--- config.mk ---
export PLATFORM = asap7
export DESIGN_NAME = mem_arbiter
export DESIGN_NICKNAME = d
export VERILOG_FILES = /design/src/rtl/cpu_types_pkg.sv /design/src/rtl/diaosi_types_pkg.sv /design/src/rtl/mem_arbiter.sv
export SDC_FILE = /design/constraint.sdc
export NUM_CORES = 1
export LEC_CHECK = 0
export BUFFER_PORTS_ARGS = -buffer_cell BUFx2_ASAP7_75t_R
export CAP_MARGIN = 20
export CORE_MARGIN = 1
export CORE_UTILIZATION = 29
export CORNER = TC
export DETAILED_ROUTE_END_ITERATION = 7
export GPL_ROUTABILITY_DRIVEN = 0
export PLACE_DENSITY = 0.8
export SKIP_LAST_GASP = 1
export SYNTH_ARGS = -nofsm -noshare
export SYNTH_HDL_FRONTEND = slang
export SYNTH_SLANG_ARGS = --single-unit
--- constraint.sdc ---
# times in ps, capacitances in fF
create_clock -name CLK -period 220 [get_ports CLK]
set_input_delay 11 -clock CLK [delete_from_list [all_inputs] [get_ports CLK]]
set_output_delay 11 -clock CLK [all_outputs]
set_load 0.5 [all_outputs]
--- src/rtl/cpu_types_pkg.sv ---
// Shared CPU-side types: machine word and the RAM handshake encoding.
package cpu_types_pkg;

   typedef logic [31:0] word_t;

   typedef enum logic [1:0] {
      FREE   = 2'd0,
      BUSY   = 2'd1,
      ACCESS = 2'd2,
      ERROR  = 2'd3
   } ramstate_t;

endpackage

--- src/rtl/diaosi_types_pkg.sv ---
// Arbiter grant states and starvation counter width.
package diaosi_types_pkg;

   typedef enum logic [1:0] {
      IDLE,
      IGRANT,
      DREAD,
      DWRITE
   } arbstate_t;

   localparam int unsigned STARVE_W = 4;

endpackage

--- src/rtl/mem_arbiter.sv ---
// Single-port RAM arbiter between icache fill and dcache access; data side wins unless starved.
// Optional ARB_STATS_EN adds completion and error counters (icount, dcount, ecount).
module mem_arbiter
   import cpu_types_pkg::*;
   import diaosi_types_pkg::*;
#(
   parameter int unsigned WORD_W       = 32,
   parameter int unsigned STARVE_LIMIT = 4
) (
   input  logic              CLK,
   input  logic              nRST,
   input  logic              iREN,
   input  logic [WORD_W-1:0] iaddr,
   output logic              iwait,
   output logic [WORD_W-1:0] iload,
   input  logic              dREN,
   input  logic              dWEN,
   input  logic [WORD_W-1:0] daddr,
   input  logic [WORD_W-1:0] dstore,
   output logic              dwait,
   output logic [WORD_W-1:0] dload,
   output logic              ramREN,
   output logic              ramWEN,
   output logic [WORD_W-1:0] ramaddr,
   output logic [WORD_W-1:0] ramstore,
   input  logic [WORD_W-1:0] ramload,
   input  logic [1:0]        ramstate
`ifdef ARB_STATS_EN
   ,
   output word_t             icount,
   output word_t             dcount,
   output word_t             ecount
`endif
);

   localparam logic [STARVE_W-1:0] Limit = STARVE_W'(STARVE_LIMIT);

   arbstate_t           state_q, state_d;
   logic [STARVE_W-1:0] cnt_q, cnt_d;
   ramstate_t           rs;
   logic                i_done, d_done;

   assign rs = ramstate_t'(ramstate);

   always_comb begin
      state_d  = state_q;
      cnt_d    = cnt_q;
      ramREN   = 1'b0;
      ramWEN   = 1'b0;
      ramaddr  = '0;
      ramstore = '0;
      iwait    = 1'b1;
      dwait    = 1'b1;
      iload    = '0;
      dload    = '0;
      i_done   = 1'b0;
      d_done   = 1'b0;

      unique case (state_q)
         IDLE: begin
            if (iREN && cnt_q == Limit) state_d = IGRANT;
            else if (dWEN)              state_d = DWRITE;
            else if (dREN)              state_d = DREAD;
            else if (iREN)              state_d = IGRANT;
         end
         IGRANT: begin
            // A dropped request aborts: strobes stay low and we return to IDLE silently.
            if (!iREN) begin
               state_d = IDLE;
            end else begin
               ramREN  = 1'b1;
               ramaddr = iaddr;
               if (rs == ACCESS) begin
                  iwait   = 1'b0;
                  iload   = ramload;
                  i_done  = 1'b1;
                  state_d = IDLE;
               end
            end
         end
         DREAD: begin
            if (!dREN) begin
               state_d = IDLE;
            end else begin
               ramREN  = 1'b1;
               ramaddr = daddr;
               if (rs == ACCESS) begin
                  dwait   = 1'b0;
                  dload   = ramload;
                  d_done  = 1'b1;
                  state_d = IDLE;
               end
            end
         end
         DWRITE: begin
            if (!dWEN) begin
               state_d = IDLE;
            end else begin
               ramWEN   = 1'b1;
               ramaddr  = daddr;
               ramstore = dstore;
               if (rs == ACCESS) begin
                  dwait   = 1'b0;
                  d_done  = 1'b1;
                  state_d = IDLE;
               end
            end
         end
         default: state_d = IDLE;
      endcase

      if ((state_q == IDLE && !iREN) || i_done) begin
         cnt_d = '0;
      end else if (d_done && iREN && cnt_q < Limit) begin
         cnt_d = cnt_q + 1'b1;
      end
   end

   always_ff @(posedge CLK or negedge nRST) begin
      if (!nRST) begin
         state_q <= IDLE;
         cnt_q   <= '0;
      end else begin
         state_q <= state_d;
         cnt_q   <= cnt_d;
      end
   end

`ifdef ARB_STATS_EN
   word_t icount_q, dcount_q, ecount_q;

   always_ff @(posedge CLK or negedge nRST) begin
      if (!nRST) begin
         icount_q <= '0;
         dcount_q <= '0;
         ecount_q <= '0;
      end else begin
         if (i_done) icount_q <= icount_q + 32'd1;
         if (d_done) dcount_q <= dcount_q + 32'd1;
         if (state_q != IDLE && rs == ERROR) ecount_q <= ecount_q + 32'd1;
      end
   end

   assign icount = icount_q;
   assign dcount = dcount_q;
   assign ecount = ecount_q;
`endif

endmodule
==> results of run 1 <==
-- cells in the final DEF (no fill, tap or decap), drive strengths merged, types with 2 or more instances in the layout --
cell type	Yosys	routed
INV	10	10
NOR2	3	3
AND3	68	68
OA21	3	3
OAI21	4	4
DFFASRHQN	6	6
TIEHI	1	6
AO21	3	3
OR4	4	4
OA211	2	2
NAND2	5	5
AND2	37	37
AO31	2	2
AO32	33	33
BUF	30	294
-- worst max-delay path by stage --
stage	from	to	slack (ps)	cells after the start
global route	state_q[0]$_DFFE_PN0P_	ramaddr[24]	-52	6
finish	state_q[0]$_DFFE_PN0P_	ramaddr[24]	-43	6
floorplan	state_q[1]$_DFFE_PN0P_	cnt_q[2]$_DFFE_PN0P_	4	4
CTS	state_q[0]$_DFFE_PN0P_	dload[23]	-39	5
detailed placement	state_q[0]$_DFFE_PN0P_	cnt_q[2]$_DFFE_PN0P_	-6	5
global placement	state_q[0]$_DFFE_PN0P_	cnt_q[2]$_DFFE_PN0P_	-3	5
-- routing by layer --
metal / share of wire / track usage / vias to the layer above
M3: 0.39 / 0.1895 / 425
M1: - / - / 1346
M4: 0.22 / 0.08537 / 141
M2: 0.28 / 0.2182 / 1602
M7: 0 / 0 / -
M6: 0 / 0 / 0
M5: 0.11 / 0.05181 / 0
-- critical path, stage by stage, from the launching register on --
cell,delay [ps]
DFFASRHQNx1,68
BUFx3,26
INVx2,8
AO21x2,31
BUFx6f,25
AO32x1,34
BUFx2,20
-- where the power goes --
group / internal (uW) / leakage [uW] / switching, uW
Combinational: 274 / 0.0478 / 224
Sequential: 33.7 / 0.000907 / 7.34
Clock: 13.8 / 0.000205 / 11.0
-- registers in the layout (all words and copies together) (netlist names) --
signal / flops
cnt_q: 4
state_q: 2
-- area by class of cell --
type                    count  area share
clock buffers               3    0.004872
well taps                  64     0.04157
flip-flops and latches      6     0.05067
tie cells                   6    0.005846
repair buffers            291      0.5112
multi-input cells         170      0.3754
inverters                  10     0.01039
-- cells by family after synthesis --
logic type	Yosys count	synth area share
AO/OA/AOI/OAI	49	0.2658
buffers and inverters	40	0.1444
flip-flops	6	0.1019
other	1	0.001960
AND/OR/NAND/NOR	121	0.4860
-- stage by stage --
step | setup TNS, ps | power, uW
6_report | -4647 | 563.7
3_3_place_gp | -8.453 | 476.5
4_1_cts | -4632 | 541.5
5_1_grt | -6043 | 589.7
3_5_place_dp | -59.31 | 479.3
2_1_floorplan | 0 | 330.2
-- repair_timing --
action | 4_1_cts | 5_1_grt
hold buffers | 2 | 1
resized for setup | 16 | 12
endpoints found under the setup margin | 134 | 135
pin swaps | 1 | 3
hold endpoints to repair | 6 | 3
gates cloned | 4 | 2
setup buffers | 2 | 1
==> metrics, run 1 <==
status=complete, but fails checks; failing checks=setup timing; CTS Buf Count=3; Setup Viol. Count Final=135; skew final=1.679 ps; number of placement rows=32; Final Non-Filler Cells=550; fmax=3803 MHz; critical path class=flop to output pin; IO buf count=266; Crit. End Element=output pin; I/O pins=267; routed length per instance=2.073 um; final instance area=around 45 um2; first-pass detailed-route iteration total=4; Max Slew Vio Count=0; largest net degree at the start of global routing=62; Layout Area Growth over Synthesis=101.1%; nets=623; Power per Cell Area=12560 nW/um2; CTS Root Cell=BUFx2; LEAKAGE=0.04893 uW; die area=116.1 um2; initial drt markers=between 100 and 150; Clock Tree Buf Depth=2; Hold WC Path Type=input port to asynchronous set/reset pin; RSZ-0062 raised after global routing=yes; clock slew seen by the registers of the worst setup and hold paths=between 10 and 15 ps; Avg Cell Area, Syn=0.1029 um2; starting density of the core=0.2972; CTS Sinks=6; Primary FF master, synth=DFFASRHQNx1; Unique masters post-synth=29; Worst R2R Start=state_q[1]$_DFFE_PN0P_; Worst Tran Pin Value=78.49 ps; FILL cells=438; Via density=6.389; post-place setup slack=-6.228 ps; Total GRT Usage=0.1097; multi-input combinational cell area=16.85 um2; worst setup margin=-42.93 ps; wire length of the first global-routing pass=1615 um; CTS H-tree lvls=1; M4 Wirelength=254 um; vias in the first global route=3363; Antenna Nets Post-Route=0; CP arrival=252 ps; Hold WS=15.47 ps; cell count after synthesis=217; Ant. Diodes=0; placed cell area=around 43 um2; die width=roughly 11 um; DRT M2 WL=316 um; FF-to-FF End=cnt_q[2]$_DFFE_PN0P_; Synth area leader=AND3x1; worst-path maximum fanout=13; FF+latch count, synth=6; top post-synthesis cells by count=67 x AND3x1, 36 x AND2x2, 33 x AO32x1; Seq. cell area=2.274 um2; worst reg2reg setup slack=-22 ps; detailed-route DRC error count=0; total grt overflow=0; DR WL M3=439 um; Min Clock Period, post-route=262.9 ps; placed instance count=535; CTS tree=done; Yosys top cell area share=0.2626; critical path startpoint category=flop; crit share post-route=1.195; vias=between 3000 and 4000; Worst EP required=between 200 and 250 ps; Max-Cap Viols=0; Mapped Area=22.32 um2; relative slew slack=0.7547; sequential area share after synthesis=0.1019; Core ar.=75.12 um2; reg2reg path depth=5; ys async rst share=1.000; drt total wl=approximately 1100 um; Final Hold Fails=0; Post-DP HPWL=~930 um; layout cell share with drive strength beyond 1=0.7140; worst skew pair latency=36 ps; Yosys warning count=1; Final Util=0.5976; most frequent cell after synthesis=AND3x1; worst vdd ir=0.004319 V; Synth area leaders=AND3x1 26%, AO32x1 17%, AND2x2 14%; Die H=10.77 um
No activity file was read; power rests on OpenSTA's default activity.
==> inputs of run 2 (changes only) <==
ABC_AREA = 1   (was default)
PLACE_DENSITY = 0.79   (was 0.8)
==> run 2 against run 1 <==
  * The flow still finishes with violations (setup timing)
  * Clock power hardly changed
  * Combinational power is essentially flat
  * First-iteration DRC count shrank 69%
  * Core utilization is 1.8 points higher
  * Flip-flop and latch count unchanged
  * Synthesized area grew 0.20%
  * Critical endpoint is now ramaddr[0]
  * Largest power group unchanged
==> metrics, run 2 <==
total grt overflow=0; status=complete, but fails checks; Min Clock Period, post-route=between 200 and 300 ps; Comb pwr share=0.876; Die H=10.78 um; I/O pins=267; vias in the first global route=3180; Power per Cell Area=12190 nW/um2; Total GRT Usage=0.1086; CTS tree=done; DRT M2 WL=between 300 and 400 um; cell count after synthesis=between 200 and 250; internal cell power=337.3 uW; first-pass detailed-route iteration total=4; Final Non-Filler Cells=549; Worst R2R Start=state_q[1]$_DFFE_PN0P_; die width=10.78 um; CP arrival=253 ps; Yosys warning count=1; number of placement rows=32; Synth area leaders=AND3x1 25%, AO22x2 19%, AND2x2 14%; Max Slew Vio Count=0; worst vdd ir=between 0.004 and 0.005 V; ys async rst share=1.000; die area=~120 um2; IO buf count=266; worst reg2reg setup slack=-10 ps; final instance area=46.50 um2; worst-path maximum fanout=12; Mapped Area=22.37 um2; placed cell area=43.77 um2; M4 Wirelength=around 220 um; CTS H-tree lvls=1; clock slew seen by the registers of the worst setup and hold paths=12 ps; biggest regs=cnt_q x4, state_q x2; Via density=~6.3; Net Sw Frac=0.4049; failing checks=setup timing; initial drt markers=a little over 40; top post-synthesis cells by count=65 x AND3x1, 35 x AND2x2, 29 x AO22x2; Hold WC Path Type=input port to asynchronous set/reset pin; fmax=3791 MHz; reg2reg path depth=6; starting density of the core=0.2959; Core ar.=75.58 um2; critical path startpoint category=flop; Power Total=566.9 uW; Unique masters post-synth=24; Avg Cell Area, Syn=~0.11 um2; most frequent cell after synthesis=AND3x1; Ant. Diodes=0; Post-DP HPWL=975 um; Crit. End Element=output pin; LEAKAGE=0.05367 uW; CTS Buf Count=3; Top reg by flops=cnt_q; CTS Sinks=6; DR WL M3=492 um; vias=3443; Layout Area Growth over Synthesis=107.9%; commonest cells after routing, fill and taps aside=264 x BUFx2, 65 x AND3x1, 29 x AO22x2; sequential area share after synthesis=0.1017; Antenna Nets Post-Route=0; Max-Cap Viols=0; P_sw=229.5 uW; CTS Root Cell=BUFx2; routed length per instance=2.102 um; FILL cells=404; Synth area leader=AND3x1; worst setup margin=-43.79 ps; Seq pwr share=0.081; detailed-route DRC error count=0; commonest non-fill, non-tap cell in the layout=BUFx2; crit share post-route=1.199; largest net degree at the start of global routing=67; nets=~620; Primary FF master, synth=DFFASRHQNx1; Largest register FFs=4; Final Hold Fails=0; critical path class=flop to output pin; skew final=1.476 ps; Worst EP required=roughly 210 ps; placed instance count=537; Hold WS=0.3865 ps; clock group share of total power=0.043; Setup Viol. Count Final=137; Worst Tran Pin Value=76.78 ps; FF+latch count, synth=6; Yosys top cell area share=0.2542; RSZ-0062 raised after global routing=yes; FF-to-FF End=cnt_q[2]$_DFFE_PN0P_; relative slew slack=0.7601; wire length of the first global-routing pass=1586 um; worst skew pair latency=35 ps; Clock Tree Buf Depth=2; layout cell share with drive strength beyond 1=0.7608; drt total wl=between 1000 and 1500 um
[run 2: cell types whose count changed after synthesis, moves of 4 or more]
cell	previous run	this run
OR4x1	4	0
INVx1	9	5
NAND2x1	4	10
AO22x2	0	29
BUFx3	9	4
AO32x1	33	0
NAND3x1	0	4
[run 2: worst max-delay path by stage]
stage / slack [ps] / depth (start not counted) / to / start
final: -44 / 5 / ramaddr[0] / state_q[1]$_DFFE_PN0P_
after global routing: -52 / 5 / ramaddr[0] / state_q[1]$_DFFE_PN0P_
after CTS: -45 / 5 / ramaddr[0] / state_q[1]$_DFFE_PN0P_
after detailed placement: -7 / 5 / ramaddr[0] / state_q[1]$_DFFE_PN0P_
after global placement: -2 / 5 / ramaddr[0] / state_q[1]$_DFFE_PN0P_
after floorplan: 0.2 / 5 / cnt_q[1]$_DFFE_PN0P_ / state_q[1]$_DFFE_PN0P_
[run 2: metrics by stage]
| stage | setup TNS [ps] | setup WS, ps | util |
|---|---|---|---|
| 3_3_place_gp | -26.81 | -2.234 | 0.5791 |
| 5_1_grt | -5517 | -51.95 | 0.6152 |
| 4_1_cts | -4280 | -45.04 | 0.6067 |
| 6_report | -4532 | -43.79 | 0.6152 |
| 3_5_place_dp | -138.3 | -6.529 | 0.5791 |
| 2_1_floorplan | 0 | 0.2075 | - |
[run 2: what timing repair did]
| action | 4_1_cts | 5_1_grt |
|---|---|---|
| gates cloned | 2 | 2 |
| pin swaps | 10 | 12 |
| gates resized for setup | 34 | 5 |
| endpoints found under the setup margin | 132 | 137 |
| setup buffers | 1 | 2 |
| hold buffers | 2 | 0 |
| endpoints found under the hold margin | 6 | 0 |
[run 2: per-layer routing]
layer,track usage,vias to the layer above,share of wire
M1,-,1287,-
M3,0.2077,368,0.43
M6,0,0,0
M2,0.1980,1654,0.29
M4,0.07237,134,0.19
M5,0.05778,0,0.090
M7,0,-,0
[run 2: critical path, stage by stage, from the launching register on]
cell         delay [ps]
DFFASRHQNx1          75
OR3x2                53
NAND2x2              22
BUFx6f               25
AO22x1               23
BUFx2                18
[run 2: cell type report]
class / instances / area, um2 / area share
Clock buffer: 3 / 0.2187 / 0.004704
Sequential cell: 6 / 2.274 / 0.04892
Inverter: 11 / 0.6124 / 0.01317
Timing Repair Buffer: 291 / 23.34 / 0.5020
Tap cell: 64 / 1.866 / 0.04014
Tie cell: 6 / 0.2624 / 0.005644
Multi-Input combinational cell: 168 / 17.92 / 0.3854
[run 2: power by group through the flow]
stage / clock network, uW / registers [uW] / logic, uW
6_report: 24.6 / 46.0 / 496
5_1_grt: 26.2 / 46.8 / 517
4_1_cts: 24.5 / 46.4 / 481
3_5_place_dp: 0 / 46.9 / 445
3_3_place_gp: 0 / 46.3 / 440
2_1_floorplan: 0 / 48.6 / 258
[run 2: kinds of logic after synthesis]
group | synth area share
AOI/OAI and AO/OA | 0.2653
DFF | 0.1017
other | 0.001956
and+or+nand+nor | 0.5150
buffers and inverters | 0.1160
==> inputs of run 3 (changes only) <==
CTS_BUF_LIST = BUFx8_ASAP7_75t_R   (was default)
==> run 3 against run 2 <==
  * The flow still finishes with violations (setup timing)
  * Clock skew is 0.94 ps lower
  * Core utilization is 0.50 points higher
  * Wire length hardly changed
  * Fmax is 1.9% lower
  * Global-route usage is 0.094 points higher
  * Non-clock buffer count is 1 higher
  * Clock power is 140% higher
  * Setup slack worse by 5.2 ps
  * Power is 6.1% higher
==> metrics, run 3 (synthesis gave the netlist of run 2 again) <==
worst vdd ir=around 0.005 V; Power per Cell Area=12830 nW/um2; LEAKAGE=0.05425 uW; CTS Root Cell=BUFx8; worst skew pair latency=41 ps; commonest non-fill, non-tap cell in the layout=BUFx2; Worst EP required=209 ps; critical path class=flop to output pin; vias=3423; Total GRT Usage=0.1095; status=complete, but fails checks; Post-DP HPWL=975 um; reg2reg path depth=6; worst setup margin=-48.99 ps; TNS Setup=-5147 ps; skew final=0.5390 ps; Worst Tran Pin Value=81.42 ps; Ant. Diodes=0; Clock Tree Buf Depth=2; placed cell area=43.77 um2; Crit. End Element=output pin; CTS tree=done; largest net degree at the start of global routing=67; final instance area=46.87 um2; nets=623; first-pass detailed-route iteration total=4; I/O pins=~270; relative slew slack=0.7456; Core ar.=75.58 um2; Max Slew Vio Count=0; Top reg by flops=cnt_q; Final Non-Filler Cells=550; total grt overflow=0; Max-Cap Viols=0; placed instance count=537; starting density of the core=0.2959; Largest register FFs=4; CP arrival=258 ps; vias in the first global route=3190; Worst R2R Start=state_q[1]$_DFFE_PN0P_; Final Hold Fails=0; FF-to-FF End=cnt_q[2]$_DFFE_PN0P_; clock slew seen by the registers of the worst setup and hold paths=9 ps; commonest cells after routing, fill and taps aside=262 x BUFx2, 65 x AND3x1, 29 x AO22x2; CTS Buf Count=3; worst-path maximum fanout=12; fmax=roughly 3700 MHz; die area=116.2 um2; number of placement rows=32; biggest regs=cnt_q x4, state_q x2; die width=roughly 11 um; worst reg2reg setup slack=-9 ps; Hold WC Path Type=input port to asynchronous set/reset pin; routed length per instance=2.100 um; CTS Sinks=6; detailed-route DRC error count=0; initial drt markers=41; crit share post-route=1.223; critical path startpoint category=flop; Layout Area Growth over Synthesis=109.6%; drt total wl=1155 um; wire length of the first global-routing pass=1593 um; Antenna Nets Post-Route=0; Hold WS=11.43 ps; RSZ-0062 raised after global routing=yes; Setup Viol. Count Final=137; IO buf count=266; CTS H-tree lvls=1; Min Clock Period, post-route=269.0 ps; failing checks=setup timing; Via density=6.224; layout cell share with drive strength beyond 1=0.7613; Die H=10.78 um
-- run 3: changes by cell type in the layout (fill, tap and decap cells not counted) --
| cell | previous run | this run |
|---|---|---|
| BUFx8 | 0 | 3 |
| BUFx2 | 264 | 262 |
-- run 3: worst max path at each step --
stage	depth (start not counted)	to	from	slack, ps
global placement	5	ramaddr[0]	state_q[1]$_DFFE_PN0P_	-2
floorplan	5	cnt_q[1]$_DFFE_PN0P_	state_q[1]$_DFFE_PN0P_	0.2
detailed placement	5	ramaddr[0]	state_q[1]$_DFFE_PN0P_	-7
finish	5	ramaddr[0]	state_q[1]$_DFFE_PN0P_	-49
global route	5	ramaddr[0]	state_q[1]$_DFFE_PN0P_	-56
CTS	5	ramaddr[0]	state_q[1]$_DFFE_PN0P_	-50
-- run 3: layout make-up --
class | count | area [um2]
repair buffers | 292 | 23.42
fillers | 402 | 28.71
flip-flops and latches | 6 | 2.274
multi-input cells | 168 | 17.92
well taps | 64 | 1.866
inverters | 11 | 0.6124
tie cells | 6 | 0.2624
clock buffers | 3 | 0.5249
-- run 3: timing repair --
item | in CTS | in global routing
gates resized for setup | 34 | 5
cloned | 2 | 2
setup buffers | 1 | 2
endpoints found under the hold margin | 6 | 0
endpoints found under the setup margin | 132 | 137
pin swaps | 10 | 12
hold buffers | 3 | 0
-- run 3: per-stage QoR --
stage          total power (uW)  setup WS, ps    util
6_report                  601.5        -48.99  0.6202
5_1_grt                   624.5        -56.07  0.6202
3_5_place_dp              491.4        -6.529  0.5791
3_3_place_gp              486.6        -2.234  0.5791
4_1_cts                   586.3        -50.19  0.6117
2_1_floorplan             306.9        0.2075       -
-- run 3: per-layer routing --
layer | wire length, um | part of all wire | up-vias | track usage
M2 | 337 | 0.29 | 1638 | 0.1986
M6 | 0 | 0 | 0 | 0
M1 | - | - | 1289 | -
M7 | 0 | 0 | - | 0
M4 | 218 | 0.19 | 136 | 0.07344
M3 | 490 | 0.42 | 360 | 0.2080
M5 | 108 | 0.094 | 0 | 0.06111
-- run 3: where the power goes --
group          switching, uW  total (uW)  internal (uW)
clock network           12.7        58.6           45.9
registers               11.0        46.1           35.0
logic                    208         497            289
total                    232         601            370
-- run 3: critical path, stage by stage (launching register included) --
cell and delay [ps]:
DFFASRHQNx1 74, OR3x2 53, NAND2x2 22, BUFx6f 25, AO22x1 23, BUFx2 18
